Note: the PDK is modified. The flow below ran on ASAP7 with modified .lib files, in which the cells' delays, pin capacitances and power were randomly rescaled. The results are therefore not those of the original ASAP7. The other PDK files (.lef, .gds, wire RC) are unchanged.

$ cat src/rtl/sum_of_n_seq.sv
// Iterative series accumulator: sum of 1..N or sum of squares 1..N, one term per clock.
// The start/done handshake is described next to the port list below.
module sum_of_n_seq #(
  parameter int N_WIDTH = 4,
  parameter int S_WIDTH = 3 * N_WIDTH
) (
  input  logic               clk,
  input  logic               rst,
  input  logic               start,
  input  logic [N_WIDTH-1:0] n,
  input  logic               mode,
  output logic [S_WIDTH-1:0] sum,
  output logic               busy,
  output logic               done,
  output logic               ovf,
  output logic [1:0]         state_dbg
);

  // Handshake: start is accepted on any rising edge where state is IDLE or DONE
  // (ready = !busy). n and mode are captured only on that edge. done stays high,
  // with sum/ovf frozen, until the next accepted start or reset.

  localparam int IW = N_WIDTH + 1;
  localparam int TW = 2 * IW;
  localparam int WW = S_WIDTH + TW + 1;

  typedef enum logic [1:0] {
    IDLE = 2'd0,
    RUN  = 2'd1,
    DONE = 2'd2
  } state_t;

  state_t             state, state_nxt;
  logic [S_WIDTH-1:0] acc, acc_nxt;
  logic [IW-1:0]      i, i_nxt;
  logic [N_WIDTH-1:0] n_reg, n_reg_nxt;
  logic               mode_reg, mode_reg_nxt;
  logic               ovf_reg, ovf_nxt;

  logic [TW-1:0]      i_ext;
  logic [TW-1:0]      i_sq;
  logic [TW-1:0]      term;
  logic [WW-1:0]      acc_wide;
  logic               last_term;

  assign i_ext     = {{(TW - IW){1'b0}}, i};
  assign i_sq      = i_ext * i_ext;
  assign term      = mode_reg ? i_sq : i_ext;
  // Full-width add: any bit at or above S_WIDTH flags overflow (term or carry).
  assign acc_wide  = {{(WW - S_WIDTH){1'b0}}, acc} + {{(WW - TW){1'b0}}, term};
  assign last_term = (i == {1'b0, n_reg});

  always_ff @(posedge clk) begin
    if (rst) begin
      state    <= IDLE;
      acc      <= '0;
      i        <= '0;
      n_reg    <= '0;
      mode_reg <= 1'b0;
      ovf_reg  <= 1'b0;
    end else begin
      state    <= state_nxt;
      acc      <= acc_nxt;
      i        <= i_nxt;
      n_reg    <= n_reg_nxt;
      mode_reg <= mode_reg_nxt;
      ovf_reg  <= ovf_nxt;
    end
  end

  always_comb begin
    state_nxt    = state;
    acc_nxt      = acc;
    i_nxt        = i;
    n_reg_nxt    = n_reg;
    mode_reg_nxt = mode_reg;
    ovf_nxt      = ovf_reg;
    case (state)
      IDLE, DONE: begin
        if (start) begin
          state_nxt    = RUN;
          n_reg_nxt    = n;
          mode_reg_nxt = mode;
          acc_nxt      = '0;
          i_nxt        = IW'(1);
          ovf_nxt      = 1'b0;
        end
      end
      RUN: begin
        if (n_reg == '0) begin
          state_nxt = DONE;
        end else begin
          acc_nxt = acc_wide[S_WIDTH-1:0];
          ovf_nxt = ovf_reg | (|acc_wide[WW-1:S_WIDTH]);
          i_nxt   = i + IW'(1);
          if (last_term) state_nxt = DONE;
        end
      end
      default: state_nxt = IDLE;
    endcase
  end

  assign sum       = acc;
  assign ovf       = ovf_reg;
  assign busy      = (state == RUN);
  assign done      = (state == DONE);
  assign state_dbg = state;

endmodule

$ cat config.mk
export PLATFORM = asap7
export DESIGN_NAME = sum_of_n_seq
export DESIGN_NICKNAME = d
export VERILOG_FILES = /design/src/rtl/sum_of_n_seq.sv
export SDC_FILE = /design/constraint.sdc
export NUM_CORES = 1
export LEC_CHECK = 0
export BC_NLDM_LIB_FILES = /design/modified/asap7sc7p5t_AO_RVT_FF_nldm_211120.lib /design/modified/asap7sc7p5t_INVBUF_RVT_FF_nldm_220122.lib /design/modified/asap7sc7p5t_OA_RVT_FF_nldm_211120.lib /design/modified/asap7sc7p5t_SIMPLE_RVT_FF_nldm_211120.lib /design/modified/asap7sc7p5t_SEQ_RVT_FF_nldm_220123.lib
export BUFFER_PORTS_ARGS = -buffer_cell BUFx2_ASAP7_75t_R
export CAP_MARGIN = 20
export CORE_MARGIN = 1.5
export CORE_UTILIZATION = 40
export CORNER = BC
export CTS_CLUSTER_DIAMETER = 50
export DETAILED_ROUTE_END_ITERATION = 12
export GPL_ROUTABILITY_DRIVEN = 0
export SKIP_CTS_REPAIR_TIMING = 1
export SLEW_MARGIN = 20
export SYNTH_ARGS = -nofsm -noshare
export SYNTH_HDL_FRONTEND = slang
export SYNTH_SLANG_ARGS = --single-unit
$ cat constraint.sdc
# times in ps, capacitances in fF
create_clock -name clk -period 810 [get_ports clk]
set_input_delay 162 -clock clk [delete_from_list [all_inputs] [get_ports clk]]
set_output_delay 162 -clock clk [all_outputs]
set_load 5 [all_outputs]
$ cat asap7_excerpts/config.mk
# Some lines of asap7/config.mk
# A value set with ?= is a default, which the design's own settings replace.
export DONT_USE_CELLS          = *x1p*_ASAP7* *xp*_ASAP7*
export DONT_USE_CELLS          += SDF* ICG*
export PLACE_DENSITY ?= 0.60
export MIN_ROUTING_LAYER       ?= M2
export MIN_CLK_ROUTING_LAYER   ?= M4
export MAX_ROUTING_LAYER       ?= M7
$ cat asap7_excerpts/tech.lef
# Some lines of asap7/lef/asap7_tech_1x_201209.lef
LAYER M2
  TYPE ROUTING ;
  DIRECTION HORIZONTAL ;
  WIDTH 0.018 ;
  PITCH 0.045 0.036 ;
END M2
LAYER M3
  TYPE ROUTING ;
  DIRECTION VERTICAL ;
  PITCH 0.036 ;
  WIDTH 0.018 ;
END M3
LAYER M4
  TYPE ROUTING ;
  DIRECTION HORIZONTAL ;
  PITCH 0.048 ;
  WIDTH 0.024 ;
END M4
LAYER M5
  TYPE ROUTING ;
  DIRECTION VERTICAL ;
  PITCH 0.048 ;
  WIDTH 0.024 ;
END M5
LAYER M6
  TYPE ROUTING ;
  DIRECTION HORIZONTAL ;
  PITCH 0.064 ;
  WIDTH 0.032 ;
END M6
LAYER M7
  TYPE ROUTING ;
  DIRECTION VERTICAL ;
  PITCH 0.064 ;
  WIDTH 0.032 ;
  TYPE ROUTING ;
  DIRECTION VERTICAL ;
END M7
# Some lines of asap7/lef/asap7sc7p5t_28_R_1x_220121a.lef
SITE asap7sc7p5t
  CLASS CORE ;
  SIZE 0.054 BY 0.270 ;
END asap7sc7p5t
$ cat asap7_excerpts/setRC.tcl
# Some lines of asap7/setRC.tcl
# Resistance in kohm and capacitance in fF, per um of wire. Final timing uses extracted values instead.
set_layer_rc -layer M2 -resistance 4.62311E-02 -capacitance 1.84542E-01
set_layer_rc -layer M3 -resistance 3.63251E-02 -capacitance 1.53955E-01
set_layer_rc -layer M4 -resistance 2.03083E-02 -capacitance 1.89434E-01
set_layer_rc -layer M5 -resistance 1.93005E-02 -capacitance 1.71593E-01
set_layer_rc -layer M6 -resistance 1.18619E-02 -capacitance 1.76146E-01
set_layer_rc -layer M7 -resistance 1.25311E-02 -capacitance 1.47030E-01
set_wire_rc -signal -resistance 3.23151E-02 -capacitance 1.73323E-01
set_wire_rc -clock -resistance 5.13971E-02 -capacitance 1.44549E-01
$ cat asap7_excerpts/modified/cells.lib
/* Modified .lib (not the original ASAP7 values) */
/* Excerpt of the modified library that the flow read. It holds, for a selection of cell families,
   the type with the most instances after synthesis of run 1. Some cells of the worst setup path
   after layout of run 1 are included. Some of that path's arcs have their delay table, with only
   the index points near the path's slews and loads. Of an arc's conditions, only those that set its
   delay on the path are kept. Further tables are examples, with their first few index points only.
   All files have the units and conditions of the first. Everything else is left out. */
/* /design/modified/asap7sc7p5t_AO_RVT_FF_nldm_211120.lib (modified) */
library (asap7sc7p5t_AO_RVT_FF_nldm_211120) {
  delay_model : table_lookup;
  capacitive_load_unit (1,ff);
  leakage_power_unit : "1pW";
  time_unit : "1ps";
  voltage_unit : "1V";
  input_threshold_pct_fall : 50;
  input_threshold_pct_rise : 50;
  nom_voltage : 0.77;
  output_threshold_pct_fall : 50;
  output_threshold_pct_rise : 50;
  slew_lower_threshold_pct_fall : 10;
  slew_lower_threshold_pct_rise : 10;
  slew_upper_threshold_pct_fall : 90;
  slew_upper_threshold_pct_rise : 90;
  lu_table_template (delay_template_7x7_x1) {
    variable_1 : input_net_transition;
    variable_2 : total_output_net_capacitance;
  }
  power_lut_template (power_template_7x7_x1) {
    variable_1 : input_transition_time;
    variable_2 : total_output_net_capacitance;
  }
  cell (AO21x1_ASAP7_75t_R) {
    area : 0.08748;
    leakage_power () {
      value : 163.21;
    }
    pin (Y) {
      direction : output;
      function : "(A1 * A2) + (B)";
      internal_power () {
        related_pin : "B";
        when : "(!A1 * !A2)";
        rise_power (power_template_7x7_x1) {
          index_1 ("5, 10");
          index_2 ("0.72, 1.44");
          values ( \
            "0.117089, 0.122598", \
            "0.111467, 0.116" \
          );
        }
      }
    }
    pin (A1) {
      direction : input;
      capacitance : 0.861811;
    }
    pin (A2) {
      direction : input;
      capacitance : 0.8815;
    }
    pin (B) {
      direction : input;
      capacitance : 0.881904;
    }
  }
  cell (AO33x2_ASAP7_75t_R) {
    area : 0.1458;
    pin (Y) {
      direction : output;
      function : "(A1 * A2 * A3) + (B1 * B2 * B3)";
      timing () {
        related_pin : "B3";
        timing_sense : positive_unate;
        timing_type : combinational;
        when : "(A1 * A2 * !A3 * B1 * B2)";
        cell_fall (delay_template_7x7_x1) {
          index_1 ("5, 10, 20");
          index_2 ("1.44, 2.88");
          values ( \
            "21.1181, 23.2692", \
            "22.105, 24.2647", \
            "24.1822, 26.3412" \
          );
        }
      }
    }
    pin (A1) {
      direction : input;
      capacitance : 0.758734;
    }
    pin (A2) {
      direction : input;
      capacitance : 0.669243;
    }
    pin (A3) {
      direction : input;
      capacitance : 0.715693;
    }
    pin (B1) {
      direction : input;
      capacitance : 0.805312;
    }
    pin (B2) {
      direction : input;
      capacitance : 0.724318;
    }
    pin (B3) {
      direction : input;
      capacitance : 0.754039;
    }
  }
}
/* /design/modified/asap7sc7p5t_INVBUF_RVT_FF_nldm_220122.lib (modified) */
library (asap7sc7p5t_INVBUF_RVT_FF_nldm_211120) {
  lu_table_template (delay_template_7x7_x1) {
    variable_1 : input_net_transition;
    variable_2 : total_output_net_capacitance;
  }
  cell (BUFx2_ASAP7_75t_R) {
    area : 0.0729;
    leakage_power () {
      value : 106.984;
    }
    pin (Y) {
      direction : output;
      function : "A";
      timing () {
        related_pin : "A";
        timing_sense : positive_unate;
        timing_type : combinational;
        cell_rise (delay_template_7x7_x1) {
          index_1 ("5, 10, 20");
          index_2 ("1.44, 2.88");
          values ( \
            "10.5231, 12.4196", \
            "11.7875, 13.6792", \
            "14.0283, 15.9082" \
          );
        }
      }
    }
    pin (A) {
      direction : input;
      capacitance : 0.698221;
    }
  }
  cell (INVx1_ASAP7_75t_R) {
    area : 0.04374;
    leakage_power () {
      value : 32.6162;
    }
    pin (Y) {
      direction : output;
      function : "!A";
      timing () {
        related_pin : "A";
        timing_sense : negative_unate;
        timing_type : combinational;
        cell_rise (delay_template_7x7_x1) {
          index_1 ("5, 10");
          index_2 ("0.72, 1.44, 2.88");
          values ( \
            "4.01549, 5.54232, 8.53211", \
            "5.15819, 6.84248, 9.8188" \
          );
        }
      }
    }
    pin (A) {
      direction : input;
      capacitance : 0.813622;
    }
  }
}
/* /design/modified/asap7sc7p5t_OA_RVT_FF_nldm_211120.lib (modified) */
library (asap7sc7p5t_OA_RVT_FF_nldm_211120) {
  lu_table_template (delay_template_7x7_x1) {
    variable_1 : input_net_transition;
    variable_2 : total_output_net_capacitance;
  }
  cell (OA21x2_ASAP7_75t_R) {
    area : 0.10206;
    leakage_power () {
      value : 233.234;
    }
    pin (Y) {
      direction : output;
      function : "(A1 * B) + (A2 * B)";
    }
    pin (A1) {
      direction : input;
      capacitance : 0.896618;
    }
    pin (A2) {
      direction : input;
      capacitance : 0.94031;
    }
    pin (B) {
      direction : input;
      capacitance : 0.922665;
    }
  }
  cell (OA31x2_ASAP7_75t_R) {
    area : 0.2187;
    pin (Y) {
      direction : output;
      function : "(A1 * B1) + (A2 * B1) + (A3 * B1)";
      timing () {
        related_pin : "A2";
        timing_sense : positive_unate;
        timing_type : combinational;
        cell_rise (delay_template_7x7_x1) {
          index_1 ("5, 10, 20");
          index_2 ("1.44, 2.88");
          values ( \
            "18.1171, 20.6565", \
            "19.3042, 21.8551", \
            "22.0567, 24.5753" \
          );
        }
      }
    }
    pin (A1) {
      direction : input;
      capacitance : 1.41645;
    }
    pin (A2) {
      direction : input;
      capacitance : 1.42269;
    }
    pin (A3) {
      direction : input;
      capacitance : 1.6801;
    }
    pin (B1) {
      direction : input;
      capacitance : 0.806438;
    }
  }
}
/* /design/modified/asap7sc7p5t_SIMPLE_RVT_FF_nldm_211120.lib (modified) */
library (asap7sc7p5t_SIMPLE_RVT_FF_nldm_250407) {
  lu_table_template (delay_template_7x7) {
    variable_1 : input_net_transition;
    variable_2 : total_output_net_capacitance;
  }
  power_lut_template (power_template_7x7) {
    variable_1 : input_transition_time;
    variable_2 : total_output_net_capacitance;
  }
  cell (AND2x2_ASAP7_75t_R) {
    area : 0.08748;
    cell_leakage_power : 148.965;
    leakage_power () {
      value : 148.965;
    }
    pin (Y) {
      direction : output;
      function : "(A * B)";
    }
    pin (A) {
      direction : input;
      capacitance : 0.559872;
    }
    pin (B) {
      direction : input;
      capacitance : 0.571241;
    }
  }
  cell (AND3x2_ASAP7_75t_R) {
    area : 0.10206;
    pin (Y) {
      direction : output;
      function : "(A * B * C)";
      timing () {
        related_pin : "C";
        timing_sense : positive_unate;
        timing_type : combinational;
        cell_rise (delay_template_7x7) {
          index_1 ("20, 40");
          index_2 ("1.44, 2.88");
          values ( \
            "29.2276, 32.9766", \
            "31.8034, 35.6248" \
          );
        }
      }
    }
    pin (A) {
      direction : input;
      capacitance : 0.647585;
    }
    pin (B) {
      direction : input;
      capacitance : 0.606212;
    }
    pin (C) {
      direction : input;
      capacitance : 0.639063;
    }
  }
  cell (FAx1_ASAP7_75t_R) {
    area : 0.20412;
    pin (CON) {
      direction : output;
      function : "(!A * !B) + (!A * !CI) + (!B * !CI)";
    }
    pin (SN) {
      direction : output;
      function : "(A * B * !CI) + (A * !B * CI) + (!A * B * CI) + (!A * !B * !CI)";
      timing () {
        related_pin : "CON";
        timing_sense : negative_unate;
        timing_type : combinational_fall;
        when : "(A * B * !CI)";
        cell_fall (delay_template_7x7) {
          index_1 ("80, 160");
          index_2 ("2.88, 5.76");
          values ( \
            "30.5007, 43.6975", \
            "38.7642, 56.4949" \
          );
        }
      }
    }
    pin (A) {
      direction : input;
      capacitance : 2.65626;
    }
    pin (B) {
      direction : input;
      capacitance : 2.91457;
    }
    pin (CI) {
      direction : input;
      capacitance : 2.14668;
    }
  }
  cell (MAJx2_ASAP7_75t_R) {
    area : 0.13122;
    cell_leakage_power : 197.251;
    leakage_power () {
      value : 197.251;
    }
    pin (Y) {
      direction : output;
      function : "(A * B) + (A * C) + (B * C)";
    }
    pin (A) {
      direction : input;
      capacitance : 0.858116;
    }
    pin (B) {
      direction : input;
      capacitance : 1.62591;
    }
    pin (C) {
      direction : input;
      capacitance : 1.40018;
    }
  }
  cell (NAND2x1_ASAP7_75t_R) {
    area : 0.08748;
    cell_leakage_power : 82.5158;
    leakage_power () {
      value : 82.5158;
    }
    pin (Y) {
      direction : output;
      function : "(!A) + (!B)";
      timing () {
        related_pin : "A";
        timing_sense : negative_unate;
        timing_type : combinational;
        cell_rise (delay_template_7x7) {
          index_1 ("5, 10, 20");
          index_2 ("2.88, 5.76, 11.52");
          values ( \
            "11.4654, 17.8879, 30.6442", \
            "12.8745, 19.3207, 32.0924", \
            "15.7618, 22.2196, 35.0261" \
          );
        }
      }
      internal_power () {
        related_pin : "B";
        rise_power (power_template_7x7) {
          index_1 ("5, 10");
          index_2 ("0.72, 1.44, 2.88");
          values ( \
            "0.32633, 0.356784, 0.384649", \
            "0.297632, 0.324054, 0.354787" \
          );
        }
      }
    }
    pin (A) {
      direction : input;
      capacitance : 1.17609;
    }
    pin (B) {
      direction : input;
      capacitance : 1.1778;
    }
  }
  cell (NOR2x1_ASAP7_75t_R) {
    area : 0.08748;
    cell_leakage_power : 81.6538;
    leakage_power () {
      value : 81.6538;
    }
    pin (Y) {
      direction : output;
      function : "(!A * !B)";
      timing () {
        related_pin : "A";
        timing_sense : negative_unate;
        timing_type : combinational;
        cell_rise (delay_template_7x7) {
          index_1 ("5, 10, 20");
          index_2 ("0.72, 1.44, 2.88");
          values ( \
            "5.69748, 7.28375, 10.3863", \
            "6.72087, 8.35777, 11.4758", \
            "8.03932, 9.99096, 13.4556" \
          );
        }
      }
    }
    pin (A) {
      direction : input;
      capacitance : 1.15481;
    }
    pin (B) {
      direction : input;
      capacitance : 1.17044;
    }
  }
  cell (OR2x2_ASAP7_75t_R) {
    area : 0.08748;
    pin (Y) {
      direction : output;
      function : "(A) + (B)";
      timing () {
        related_pin : "B";
        timing_sense : positive_unate;
        timing_type : combinational;
        cell_fall (delay_template_7x7) {
          index_1 ("20, 40, 80");
          index_2 ("1.44, 2.88, 5.76");
          values ( \
            "26.346, 29.4422, 34.6606", \
            "32.2019, 35.4109, 40.7251", \
            "40.2858, 43.6561, 49.1007" \
          );
        }
      }
    }
    pin (A) {
      direction : input;
      capacitance : 0.752096;
    }
    pin (B) {
      direction : input;
      capacitance : 0.749375;
    }
  }
  cell (OR3x1_ASAP7_75t_R) {
    area : 0.08748;
    cell_leakage_power : 115.763;
    leakage_power () {
      value : 115.763;
    }
    pin (Y) {
      direction : output;
      function : "(A) + (B) + (C)";
    }
    pin (A) {
      direction : input;
      capacitance : 0.85634;
    }
    pin (B) {
      direction : input;
      capacitance : 0.803275;
    }
    pin (C) {
      direction : input;
      capacitance : 0.846611;
    }
  }
  cell (XNOR2x1_ASAP7_75t_R) {
    area : 0.17496;
    pin (Y) {
      direction : output;
      function : "(A * B) + (!A * !B)";
      timing () {
        related_pin : "A";
        timing_sense : positive_unate;
        timing_type : combinational;
        when : "B";
        cell_fall (delay_template_7x7) {
          index_1 ("10, 20");
          index_2 ("1.44, 2.88, 5.76");
          values ( \
            "21.0972, 24.9404, 32.3688", \
            "24.5284, 28.4799, 36.0087" \
          );
        }
      }
    }
    pin (A) {
      direction : input;
      capacitance : 1.66441;
    }
    pin (B) {
      direction : input;
      capacitance : 1.68225;
    }
  }
  cell (XNOR2x2_ASAP7_75t_R) {
    area : 0.16038;
    cell_leakage_power : 297.924;
    leakage_power () {
      value : 297.924;
    }
    pin (Y) {
      direction : output;
      function : "(A * B) + (!A * !B)";
    }
    pin (A) {
      direction : input;
      capacitance : 1.07142;
    }
    pin (B) {
      direction : input;
      capacitance : 1.0042;
    }
  }
}
/* /design/modified/asap7sc7p5t_SEQ_RVT_FF_nldm_220123.lib (modified) */
library (asap7sc7p5t_SEQ_RVT_FF_nldm_220123) {
  lu_table_template (delay_template_7x7) {
    variable_1 : input_net_transition;
    variable_2 : total_output_net_capacitance;
  }
  power_lut_template (passive_power_template_7x1) {
    variable_1 : input_transition_time;
  }
  cell (DFFHQNx1_ASAP7_75t_R) {
    area : 0.2916;
    leakage_power () {
      value : 221.526;
    }
    pin (QN) {
      direction : output;
      function : "IQN";
      timing () {
        related_pin : "CLK";
        timing_sense : non_unate;
        timing_type : rising_edge;
        cell_fall (delay_template_7x7) {
          index_1 ("20, 40, 80");
          index_2 ("11.52, 23.04, 46.08");
          values ( \
            "47.2328, 65.7591, 102.084", \
            "49.8911, 68.4264, 104.751", \
            "53.4016, 71.9501, 108.277" \
          );
        }
      }
    }
    pin (CLK) {
      direction : input;
      capacitance : 0.725594;
      internal_power () {
        when : "(!D * !QN)";
        fall_power (passive_power_template_7x1) {
          index_1 ("5, 10, 20");
          values ( \
            "1.07301, 1.06435, 1.05664" \
          );
        }
      }
    }
    pin (D) {
      direction : input;
      capacitance : 0.863676;
    }
    ff (IQN,IQNN) {
      clocked_on : "CLK";
      next_state : "!D";
    }
  }
}
(results with the modified .lib)
Word-level counts from Yosys, hierarchy flattened

Cells that the tools add are included.

Bits of input ports: 8
Output and inout bits: 17
Bits in registers: 25
Logic and storage cells: 38

Add/subtract/negate cells: 2
Bitwise logic cells: 1
Equal/unequal tests: 6
Reduce and logical (&&, ||, !) cells: 8
Multiplexer cells: 14
Multipliers: 1

Operators by type and width:

| cell                | count |
|---|---|
| $mux 12             | 2 |
| $pmux 12 s2         | 1 |
| $add 12x10->13      | 1 |
| $reduce_or 11->1    | 1 |
| $mul 5x5->10        | 1 |
| $mux 10             | 1 |
| $mux 5              | 2 |
| $pmux 5 s2          | 1 |
| $mux 2              | 3 |
| $add 5x1->5 const B | 1 |
| $eq 5x4->1          | 1 |
| $logic_not 4->1     | 1 |
| $ne 2x2->1 const B  | 2 |
| $pmux 2 s2          | 1 |
| $reduce_and 2->1    | 2 |
| $ne 3x1->1 const B  | 1 |
| $reduce_and 3->1    | 1 |
| $eq 2x1->1 const B  | 1 |
| $eq 2x2->1 const B  | 1 |
| $logic_not 2->1     | 1 |
| $mux 1              | 2 |
| $pmux 1 s2          | 1 |
| $reduce_bool 2->1   | 1 |
| $reduce_or 2->1     | 1 |
| $or 1x1->1          | 1 |

Longest topological paths before layout

Gate-level depths: netlist of run 1.

Depth in word-level cells: 7
Gate-level depth with buffers: 16
Depth with buffers taken out: 15

Worst setup path before layout of run 1

OpenSTA, ideal clock, no wires.

Path kind: register -> register
Start: register i[3]
End: register acc[8], in the netlist sum[8]
Cell stages (with the launch flop): 15
Setup slack: 410.6 ps
Data arrival time: 389.1 ps
Setup time: 10.3 ps
Cells stage by stage: DFFHQNx1 OR2x2 NAND2x1 OAI21x1 AO21x1 FAx1 OA21x2 XOR2x2 XNOR2x1 OR3x2 AO21x2 AO33x2 XNOR2x1 AND3x2 OA31x2

Longest elaborated chain between the ends: 5

Ends and longest elaborated chain:

| what                   | RTL line | text |
|---|---|---|
| from (decl)            | 35       | `logic [IW-1:0] i, i_nxt;` |
| from (signal assigned) | 64       | `i <= i_nxt;` |
| $mul 5x5->10           | 47       | `assign i_sq = i_ext * i_ext;` |
| $mux 10 *              | 48       | `assign term = mode_reg ? i_sq : i_ext;` |
| $add 12x10->13 *       | 50       | `assign acc_wide = {{(WW - S_WIDTH){1'b0}}, acc} + {{(WW - TW){1'b0}}, term};` |
| $mux 12 *              | 90       | `if (n_reg == '0) begin` |
| $pmux 12 s2 *          | 78       | `case (state)` |
| to (signal assigned)   | 63       | `acc <= acc_nxt;` |
| to (decl)              | 34       | `logic [S_WIDTH-1:0] acc, acc_nxt;` |

Every way passes the cells marked *; elsewhere a longest branch is shown, timed or not. The select of a mux whose other input is x is not followed.
A chain may end at the register's enable or synchronous reset.

Worst setup path after layout of run 1

Ends and elaborated chain as after synthesis.

Cells and area after synthesis of run 1, for the excerpt's cell types

Instances and area:

| cell             | count | area of all instances (um2) |
|---|---|---|
| INVx1            | 32    | 1.400 |
| DFFHQNx1         | 25    | 7.290 |
| AO21x1           | 22    | 1.925 |
| NAND2x1          | 20    | 1.750 |
| OR3x1            | 15    | 1.312 |
| BUFx2            | 14    | 1.021 |
| AND2x2           | 13    | 1.137 |
| NOR2x1           | 11    | 0.962 |
| OA21x2           | 10    | 1.021 |
| OR2x2            | 10    | 0.875 |
| XNOR2x2          | 8     | 1.283 |
| MAJx2            | 6     | 0.787 |
| FAx1             | 4     | 0.816 |
| XNOR2x1          | 4     | 0.700 |
| OA31x2           | 2     | 0.437 |
| AO33x2           | 1     | 0.146 |
| AND3x2           | 1     | 0.102 |
| other types (23) | 67    | 8.179 |
| all cells        | 265   | 31.143 |

Worst setup path after layout of run 1, arc by arc

Loads are pin plus wire capacitance. Wire resistance can move a delay away from a plain table lookup.

Path kind: register -> register
Launch clock arrival: 35.7 ps

Arcs:

| cell     | pins    | transitions | wire delay to the input (ps) | input slew (ps) | fanout | output load (fF) | arc delay (ps) |
|---|---|---|---|---|---|---|---|
| DFFHQNx1 | CLK->QN | rise->fall  | 0.0                          | 34.5            | 15     | 16.83            | 56.4 |
| OR2x2    | B->Y    | fall->fall  | 0.7                          | 66.0            | 3      | 2.85             | 40.6 |
| NAND2x1  | A->Y    | fall->rise  | 0.2                          | 16.7            | 2      | 3.53             | 16.2 |
| OAI21x1  | B->Y    | rise->fall  | 0.3                          | 25.5            | 1      | 1.00             | 10.4 |
| AO21x1   | B->Y    | fall->fall  | 0.1                          | 13.3            | 1      | 2.29             | 14.9 |
| FAx1     | CI->CON | fall->rise  | 0.2                          | 11.5            | 8      | 8.44             | 54.3 |
| FAx1     | CON->SN | rise->fall  | 0.0                          | 111.8           | 5      | 4.38             | 41.4 |
| OA21x2   | A1->Y   | fall->fall  | 0.4                          | 87.5            | 2      | 1.92             | 28.5 |
| XOR2x2   | B->Y    | fall->fall  | 0.1                          | 10.3            | 1      | 1.69             | 26.6 |
| XNOR2x1  | A->Y    | fall->fall  | 0.1                          | 15.4            | 2      | 1.77             | 23.8 |
| OR3x2    | C->Y    | fall->fall  | 0.2                          | 17.3            | 3      | 4.35             | 40.3 |
| AO21x2   | A1->Y   | fall->fall  | 0.2                          | 24.7            | 4      | 3.32             | 18.6 |
| AO33x2   | B3->Y   | fall->fall  | 0.3                          | 9.5             | 1      | 1.73             | 22.4 |
| XNOR2x1  | B->Y    | fall->rise  | 0.1                          | 8.6             | 2      | 2.19             | 15.9 |
| AND3x2   | C->Y    | rise->rise  | 0.1                          | 29.9            | 1      | 1.45             | 30.5 |
| OA31x2   | A2->Y   | rise->rise  | 0.1                          | 13.5            | 1      | 0.92             | 19.3 |

Data arrival time: 499.1 ps
Required time: 839.5 ps
Setup slack: 340.4 ps

(results with the modified .lib)
==> results of run 1 <==
## layout make-up
cell class | count | area [um2] | area share
multi-input cells | 192 | 21.3 | 0.626
well taps | 64 | 1.87 | 0.0550
inverters | 33 | 1.46 | 0.0430
flip-flops and latches | 25 | 7.29 | 0.215
clock buffers | 4 | 0.321 | 0.00945
repair buffers | 24 | 1.75 | 0.0515
## power groups by stage
stage                     clock [mW]  combinational (mW)  sequential (mW)
after floorplan                    0              0.0214           0.0755
after global placement             0              0.0219           0.0780
after detailed placement           0              0.0219           0.0780
after CTS                     0.0285              0.0219           0.0754
after global routing          0.0296              0.0228           0.0757
final                         0.0282              0.0218           0.0754
## worst max-delay path: cells and delay by family, from the launching register on
family	cells	cell delay, ps
AOI/OAI and AO/OA	6	114
adders and majority gates	1	96
xor gates and xnor gates	3	66
and+or+nand+nor	4	128
DFF	1	56
## per-stage QoR
| stage | util | hold slack (ps) | total power [mW] | setup WS, ps | std cells |
|---|---|---|---|---|---|
| after floorplan | - | 27.7 | 0.0969 | 411 | 265 |
| after global placement | 0.442 | 28.6 | 0.0999 | 346 | 338 |
| after detailed placement | 0.442 | 29.1 | 0.0999 | 342 | 338 |
| after CTS | 0.446 | 30.5 | 0.126 | 340 | 342 |
| after global routing | 0.446 | 32.3 | 0.128 | 326 | 342 |
| final | 0.446 | 30.5 | 0.125 | 340 | 342 |
## metal layers
metal  GRT usage  wire [um]  vias to the layer above
M7             0          0                        -
M6             0          0                        0
M5        0.0104         19                        0
M4        0.0116         26                       22
M3         0.117        309                       83
M2         0.122        252                     1237
M1             -          -                      928
## layout by cell type (no fill, tap or decap), types with 3 or more instances in the layout
cell and n:
AND2x2 13, AND3x1 12, AND4x1 4, AO21x1 22
AO221x1 4, AO32x1 3, AOI21x1 6, BUFx2 27
DFFHQNx1 25, FAx1 4, INVx1 32, MAJx2 6
NAND2x1 20, NOR2x1 11, OA211x2 6, OA21x2 10
OAI21x1 4, OR2x2 10, OR3x1 15, OR4x1 5
XNOR2x1 4, XNOR2x2 8, XOR2x2 3
## path summary, 6_finish.rpt
kind	slack, ps	cells after the start	endpoint
worst min-delay path	31	1	ovf$_SDFFE_PP0P_
worst max register to register	340	14	sum[8]$_SDFFE_PP0P_
worst min register to register	31	1	ovf$_SDFFE_PP0P_
worst max-delay path	340	14	sum[8]$_SDFFE_PP0P_
## kinds of logic (layout without fill, tap and decap cells)
| group | Yosys count | in the layout |
|---|---|---|
| and+or+nand+nor | 100 | 100 |
| buffers and inverters | 48 | 61 |
| AOI/OAI and AO/OA | 67 | 67 |
| DFF | 25 | 25 |
| adders and majority gates | 10 | 10 |
| xor gates and xnor gates | 15 | 15 |
## synth_stat cells (2+ instances only)
master,count
AO31x2,2
MAJx2,6
OR2x2,10
NOR3x1,2
INVx1,32
AO221x1,4
DFFHQNx1,25
XOR2x2,3
OR4x1,5
OA31x2,2
XNOR2x2,8
OA21x2,10
AND3x1,12
XNOR2x1,4
NAND2x1,20
FAx1,4
AO22x1,2
AO32x1,3
NOR2x1,11
BUFx2,14
NAND3x1,2
AND2x2,13
AO21x1,22
OR5x1,2
OA211x2,6
OR3x1,15
AOI21x1,6
OAI21x1,4
AND4x1,4
AOI211x1,2
==> results.sh, run 1 <==
export IMPL_ys_types=40
export IMPL_fin_nets=291
export IMPL_wl_um=607
export IMPL_p_sw_mw=0.0355
export IMPL_cts_clk_slew_worst_paths_ps=34
export IMPL_synthTopCellsByArea="DFFHQNx1 (23%), AO21x1 (6.2%), NAND2x1 (5.6%)"
export IMPL_synth_xor_xnor_area_share=0.0791
export IMPL_syn_area_per_cell_um2=0.118
export IMPL_crit_arrival_ps=499
export IMPL_endpoint_kind="register"
export IMPL_insertion_delay_ps=36
export IMPL_synth_top_cell_area_share=0.234
export IMPL_synth_seq_cells=25
export IMPL_clock_sinks=25
export IMPL_cts_buffer_depth=2
export IMPL_grt_usage=0.0542
export IMPL_first_pass_iters=4
export IMPL_grt_max_degree=19
export IMPL_postLayoutCellArea_um2=33.9
export IMPL_die_area_um2=140
export IMPL_synth_area_leader_cell="DFFHQNx1"
export IMPL_worstPathCellList="OR2x2, NAND2x1, OAI21x1, AO21x1, FAx1, OA21x2, XOR2x2, XNOR2x1, OR3x2, AO21x2, AO33x2, XNOR2x1, AND3x2, OA31x2"
export IMPL_worst_path_largest_cell_delay_ps=96
export IMPL_ctsHtreeMaxLevel=1
export IMPL_syn_cell_area_um2=31.1
export IMPL_place_area_um2=33.6
export IMPL_num_vias=2270
export IMPL_async_reset_ff_frac=0
export IMPL_status="finished clean"
export IMPL_clockPowerShare=0.225
export IMPL_tightest_slew_ps=152
export IMPL_crit_type="reg -> reg"
export IMPL_fillers=412
export IMPL_p_comb_frac=0.174
export IMPL_rows=32
export IMPL_seq_power_share=0.601
export IMPL_leakagePower_nw=36.2
export IMPL_finalSetupViolCount=0
export IMPL_io_pins=25
export IMPL_tns_ps=0
export IMPL_synth_compound_area_frac=0.252
export IMPL_area_growth_pct=8.99
export IMPL_synth_seq_area_share=0.234
export IMPL_clock_fmax_mhz=2130
export IMPL_min_period_over_period=0.580
export IMPL_required_ps=839
export IMPL_synth_fa_ha_area_frac=0.0515
export IMPL_route_detailed_drc=0
export IMPL_worst_path_max_delay_cell="FAx1"
export IMPL_final_setup_skew_ps=4.87
export IMPL_reg2reg_from="i[3]$_SDFFE_PP0P_"
export IMPL_p_int_mw=0.0899
export IMPL_hold_viol=0
export IMPL_syn_nets=277
export IMPL_hold_class="reg -> reg"
export IMPL_cts_made_buffers=3
export IMPL_crit_start="i[3]$_SDFFE_PP0P_"
export IMPL_start_kind="register"
export IMPL_max_cap_violations=0
export IMPL_core_um2=76.0
export IMPL_io_buffers=24
export IMPL_final_max_slew_viol_count=0
export IMPL_synth_warnings=1
export IMPL_largest_reg_flops=12
export IMPL_initial_core_util=0.410
export IMPL_die_width_um=11.8
export IMPL_hpwl_um=471
export IMPL_antenna_cells=0
export IMPL_grt_ovfl_total=0
export IMPL_synth_simple_area_share=0.300
export IMPL_routedWlPerCell_um=1.77
export IMPL_max_slew_margin_rel=0.524
export IMPL_die_y_um=11.8
export IMPL_layout_drive_gt1_share=0.342
export IMPL_power_density_mw_per_mm2=3690
export IMPL_synth_main_ff_cell="DFFHQNx1"
export IMPL_period_needed_ps=470
export IMPL_cp_max_fo=15
export IMPL_cpMostUsedCell="XNOR2x1"
export IMPL_cts_root_buf="BUFx2"
export IMPL_synth_cells=265
export IMPL_sw_frac_of_total=0.283
export IMPL_ant_nets=0
export IMPL_cts_tree="built"
export IMPL_drt_vias_per_instance=6.64
export IMPL_drt_iter0_drc=140
export IMPL_grt_pass1_wl_um=995
export IMPL_rsz0062_at_grt="no"
export IMPL_min_from="ovf$_SDFFE_PP0P_"
export IMPL_grt_pass1_vias=2151
export IMPL_synth_comb_area_leader="simple AND/OR/NAND/NOR gates"
export IMPL_ir_worst_vdd_mv=0.867
Power figures use the tool's default switching activity.
==> run 2, diff against run 1 <==
==> constraint.sdc (replaced) <==
# times in ps, capacitances in fF
create_clock -name clk -period 410 [get_ports clk]
set_input_delay 82 -clock clk [delete_from_list [all_inputs] [get_ports clk]]
set_output_delay 82 -clock clk [all_outputs]
set_load 5 [all_outputs]
(results with the modified .lib)
==> results.sh, run 2 (synthesized netlist as in run 1, its figures left out) <==
export IMPL_min_from="ovf$_SDFFE_PP0P_"
export IMPL_min_path_cells=1
export IMPL_leakagePower_nw=37.5
export IMPL_num_vias=2297
export IMPL_min_to="ovf$_SDFFE_PP0P_"
export IMPL_clock_sinks=25
export IMPL_ctsHtreeMaxLevel=1
export IMPL_grt_pass1_wl_mm=1.00
export IMPL_hold_viol=0
export IMPL_hold_ws_ps=30.5
export IMPL_finalSetupViolCount=0
export IMPL_clock_fmax_mhz=2600
export IMPL_critical_path_top_delay_family="simple AND/OR/NAND/NOR gates"
export IMPL_tns_ps=0
export IMPL_stdcell_count=350
export IMPL_crit_arrival_ps=413
export IMPL_worstRegToRegCells=14
export IMPL_first_pass_iters=2
export IMPL_final_common_cell="INVx1"
export IMPL_power_density_mw_per_mm2=7170
export IMPL_route_detailed_drc=0
export IMPL_path_depth=14
export IMPL_ir_worst_vdd_mv=2.36
export IMPL_drt_vias_per_instance=6.56
export IMPL_wl_um=605
export IMPL_rows=32
export IMPL_tightest_slew_ps=118
export IMPL_cts_buffer_depth=2
export IMPL_grt_max_degree=19
export IMPL_die_width_um=11.8
export IMPL_cpMostUsedCell="XNOR2x1"
export IMPL_required_ps=439
export IMPL_layout_drive_gt1_share=0.360
export IMPL_io_pins=25
export IMPL_critPathBufInv=0
export IMPL_final_setup_skew_ps=5.24
export IMPL_max_cap_violations=0
export IMPL_r2r_setup_slack_ps=25
export IMPL_endpoint_kind="register"
export IMPL_worstPathCellList="OR2x2, NAND2x1, OAI21x1, AO21x1, FAx1, OA21x2, XOR2x2, XNOR2x1, OR3x2, AO21x2, AO33x2, XNOR2x1, AND3x2, OA31x2"
export IMPL_die_area_um2=140
export IMPL_worst_path_max_delay_cell="FAx1"
export IMPL_final_max_slew_viol_count=0
export IMPL_r2r_end="sum[8]$_SDFFE_PP0P_"
export IMPL_place_area_um2=34.3
export IMPL_cts_clk_slew_worst_paths_ps=40
export IMPL_initial_core_util=0.410
export IMPL_postLayoutCellArea_um2=34.6
export IMPL_core_um2=76.0
export IMPL_min_period_over_period=0.938
export IMPL_crit_type="reg -> reg"
export IMPL_drt_iter0_drc=38
export IMPL_cts_tree="built"
export IMPL_io_buffers=24
export IMPL_start_kind="register"
export IMPL_reg2reg_from="i[3]$_SDFFE_PP0P_"
export IMPL_hpwl_um=473
export IMPL_max_slew_margin_rel=0.631
export IMPL_grt_ovfl_total=0
export IMPL_insertion_delay_ps=37
export IMPL_cts_made_buffers=3
export IMPL_period_needed_ps=385
export IMPL_die_y_um=11.8
export IMPL_grt_usage=0.0545
export IMPL_ant_nets=0
export IMPL_fin_nets=299
export IMPL_area_growth_pct=11.2
export IMPL_status="finished clean"
export IMPL_rsz0062_at_grt="no"
export IMPL_finalPower_mw=0.249
export IMPL_worst_path_largest_cell_delay_ps=41
export IMPL_cp_max_fo=6
export IMPL_grt_pass1_vias=2088
export IMPL_routedWlPerCell_um=1.73
export IMPL_largest_reg_flops=12
export IMPL_place_inst=346
export IMPL_final_cell_mix="INVx1 (32), BUFx2 (27), DFFHQNx1 (25)"
export IMPL_hold_class="reg -> reg"
export IMPL_antenna_cells=0
export IMPL_cts_root_buf="BUFx2"
==> run 2: metrics by stage <==
step                worst slack, ps  utilization
floorplan                      10.6            -
global route                   15.1        0.456
global placement               34.4        0.451
CTS                            28.6        0.456
detailed placement             31.7        0.451
finish                         25.4        0.456
==> run 2: final cells by class <==
type	instances	area, um2
Sequential cell	25	7.29
Multi-Input combinational cell	192	21.3
Tap cell	64	1.87
Inverter	33	1.46
Fill cell	414	41.4
Clock buffer	3	0.219
Clock inverter	1	0.102
Timing Repair Buffer	32	2.45
==> run 2: worst max-delay path by stage <==
stage,startpoint,to,slack (ps)
2_1_floorplan,i[3]$_SDFFE_PP0P_,sum[8]$_SDFFE_PP0P_,11
3_3_place_gp,i[3]$_SDFFE_PP0P_,sum[8]$_SDFFE_PP0P_,34
3_5_place_dp,i[3]$_SDFFE_PP0P_,sum[8]$_SDFFE_PP0P_,32
4_1_cts,i[3]$_SDFFE_PP0P_,sum[8]$_SDFFE_PP0P_,29
5_1_grt,i[3]$_SDFFE_PP0P_,sum[8]$_SDFFE_PP0P_,15
6_report,i[3]$_SDFFE_PP0P_,sum[8]$_SDFFE_PP0P_,25
==> run 2: power breakdown <==
part / total (mW) / switching (mW) / internal, mW / leakage (nW)
combinational: 0.0474 / 0.0275 / 0.0199 / 31.2
clock: 0.0548 / 0.0410 / 0.0138 / 0.242
sequential: 0.146 / 0.00584 / 0.141 / 6.01
total: 0.249 / 0.0743 / 0.174 / 37.5
==> run 2: worst reg2reg max path: stages, from the launching register on <==
cell and delay (ps):
DFFHQNx1 41, OR2x2 32, NAND2x1 16, OAI21x1 10
AO21x1 15, FAx1 42, OA21x2 23, XOR2x2 26
XNOR2x1 23, OR3x2 40, AO21x2 19, AO33x2 23
XNOR2x1 16, AND3x2 31, OA31x2 19
==> run 2: routing by layer <==
metal / GRT usage / vias up / wire, um
M7: 0 / - / 0
M4: 0.0153 / 18 / 35
M2: 0.128 / 1236 / 247
M1: - / 945 / -
M6: 0 / 0 / 0
M3: 0.112 / 98 / 306
M5: 0.00745 / 0 / 15
==> run 3, diff against run 2 <==
--- a/config.mk
+++ b/config.mk
@@ -14,6 +14,7 @@
 export CTS_CLUSTER_DIAMETER = 50
 export DETAILED_ROUTE_END_ITERATION = 12
 export GPL_ROUTABILITY_DRIVEN = 0
+export PLACE_DENSITY = 0.58
 export SKIP_CTS_REPAIR_TIMING = 1
 export SLEW_MARGIN = 20
 export SYNTH_ARGS = -nofsm -noshare
(results with the modified .lib)
==> results.sh, run 3 (synthesized netlist as in run 1, its figures left out) <==
export IMPL_route_detailed_drc=0
export IMPL_drt_iter0_drc=85
export IMPL_cpMostUsedCell="XNOR2x1"
export IMPL_ir_worst_vdd_mv=2.23
export IMPL_tightest_slew_ps=72.7
export IMPL_endpoint_kind="register"
export IMPL_grt_pass1_vias=2186
export IMPL_grt_pass1_wl_mm=1.01
export IMPL_die_y_um=11.8
export IMPL_cp_max_fo=4
export IMPL_final_cell_mix="INVx1 (32), BUFx2 (27), DFFHQNx1 (25)"
export IMPL_status="finished clean"
export IMPL_io_pins=25
export IMPL_initial_core_util=0.410
export IMPL_cts_root_buf="BUFx2"
export IMPL_crit_type="reg -> reg"
export IMPL_m4_length_um=29
export IMPL_required_ps=439
export IMPL_die_area_um2=140
export IMPL_drt_vias_per_instance=6.56
export IMPL_rsz0062_at_grt="no"
export IMPL_final_max_slew_viol_count=0
export IMPL_r2r_setup_slack_ps=25
export IMPL_tns_ps=0
export IMPL_grt_max_degree=19
export IMPL_wl_um=630
export IMPL_start_kind="register"
export IMPL_min_period_over_period=0.939
export IMPL_final_setup_skew_ps=5.95
export IMPL_final_common_cell="INVx1"
export IMPL_clock_fmax_mhz=2600
export IMPL_postLayoutCellArea_um2=35.4
export IMPL_io_buffers=24
export IMPL_die_width_um=11.8
export IMPL_finalSetupViolCount=0
export IMPL_hold_viol=0
export IMPL_first_pass_iters=4
export IMPL_m2Wirelength_um=263
export IMPL_r2r_end="sum[8]$_SDFFE_PP0P_"
export IMPL_worstPathCellList="OR2x2, NAND2x1, OAI21x1, AO21x1, FAx1, BUFx3, OA21x2, XOR2x2, XNOR2x1, OR3x2, AO21x2, AO33x2, XNOR2x1, AND3x2, OA31x2"
export IMPL_crit_arrival_ps=414
export IMPL_cts_buffer_depth=2
export IMPL_clock_sinks=25
export IMPL_cts_tree="built"
export IMPL_worstRegToRegCells=15
export IMPL_worst_path_largest_cell_delay_ps=44
export IMPL_ant_nets=0
export IMPL_cts_clk_slew_worst_paths_ps=39
export IMPL_fin_nets=306
export IMPL_fillers=416
export IMPL_worst_path_max_delay_cell="FAx1"
export IMPL_rows=32
export IMPL_period_needed_ps=385
export IMPL_reg2reg_from="i[3]$_SDFFE_PP0P_"
export IMPL_antenna_cells=0
export IMPL_path_depth=15
export IMPL_layout_drive_gt1_share=0.375
export IMPL_min_from="ovf$_SDFFE_PP0P_"
export IMPL_grt_usage=0.0552
export IMPL_max_cap_violations=0
export IMPL_grt_ovfl_total=0
export IMPL_ctsHtreeMaxLevel=1
export IMPL_insertion_delay_ps=37
export IMPL_cts_made_buffers=3
export IMPL_num_vias=2342
export IMPL_largest_reg_flops=12
export IMPL_critical_path_top_delay_family="simple AND/OR/NAND/NOR gates"
export IMPL_max_slew_margin_rel=0.773
export IMPL_min_path_cells=1
export IMPL_critPathBufInv=1
export IMPL_hpwl_um=488
export IMPL_dr_wl_m3_um=321
export IMPL_min_to="ovf$_SDFFE_PP0P_"
export IMPL_hold_class="reg -> reg"
export IMPL_leakagePower_nw=38.7
export IMPL_power_density_mw_per_mm2=7080
export IMPL_area_growth_pct=13.6
export IMPL_routedWlPerCell_um=1.76
export IMPL_place_area_um2=34.9
export IMPL_core_um2=76.0
==> run 3: cell type report <==
class	count	area, um2	share of cell area
tap	64	1.87	0.0528
multi-input combinational	192	21.3	0.601
inverter	33	1.46	0.0412
clock buffer	3	0.219	0.00618
clock inverter	1	0.102	0.00289
timing repair buffer	39	3.18	0.0899
sequential	25	7.29	0.206
==> run 3: worst max path at each step <==
stage                                 start                  end  slack (ps)
after detailed placement  i[3]$_SDFFE_PP0P_  sum[8]$_SDFFE_PP0P_           7
after floorplan           i[3]$_SDFFE_PP0P_  sum[8]$_SDFFE_PP0P_          11
after global placement    i[3]$_SDFFE_PP0P_  sum[8]$_SDFFE_PP0P_          11
final                     i[3]$_SDFFE_PP0P_  sum[8]$_SDFFE_PP0P_          25
after CTS                 i[3]$_SDFFE_PP0P_  sum[8]$_SDFFE_PP0P_           3
after global routing      i[3]$_SDFFE_PP0P_  sum[8]$_SDFFE_PP0P_          13
==> run 3: routing by layer <==
metal / global-route usage / vias to the layer above / part of all wire
M3: 0.115 / 78 / 0.51
M1: - / 959 / -
M6: 0 / 0 / 0
M5: 0.00745 / 0 / 0.025
M4: 0.0156 / 19 / 0.046
M7: 0 / - / 0
M2: 0.128 / 1286 / 0.42
==> run 3: per-stage QoR <==
step / std cells / power, mW / setup slack [ps] / hold WS, ps / util
final: 357 / 0.251 / 25.0 / 30.2 / 0.465
after global routing: 357 / 0.256 / 12.8 / 32.8 / 0.465
after CTS: 355 / 0.251 / 3.04 / 30.5 / 0.463
after detailed placement: 351 / 0.200 / 6.57 / 28.7 / 0.459
after global placement: 351 / 0.200 / 10.9 / 28.7 / 0.459
after floorplan: 265 / 0.191 / 10.6 / 27.7 / -
==> run 3: power breakdown <==
group	switching (mW)	leakage, nW	total, mW	internal [mW]
sequential	0.00546	6.01	0.146	0.141
clock	0.0417	0.242	0.0555	0.0138
combinational	0.0282	32.4	0.0490	0.0207
total	0.0754	38.7	0.251	0.175
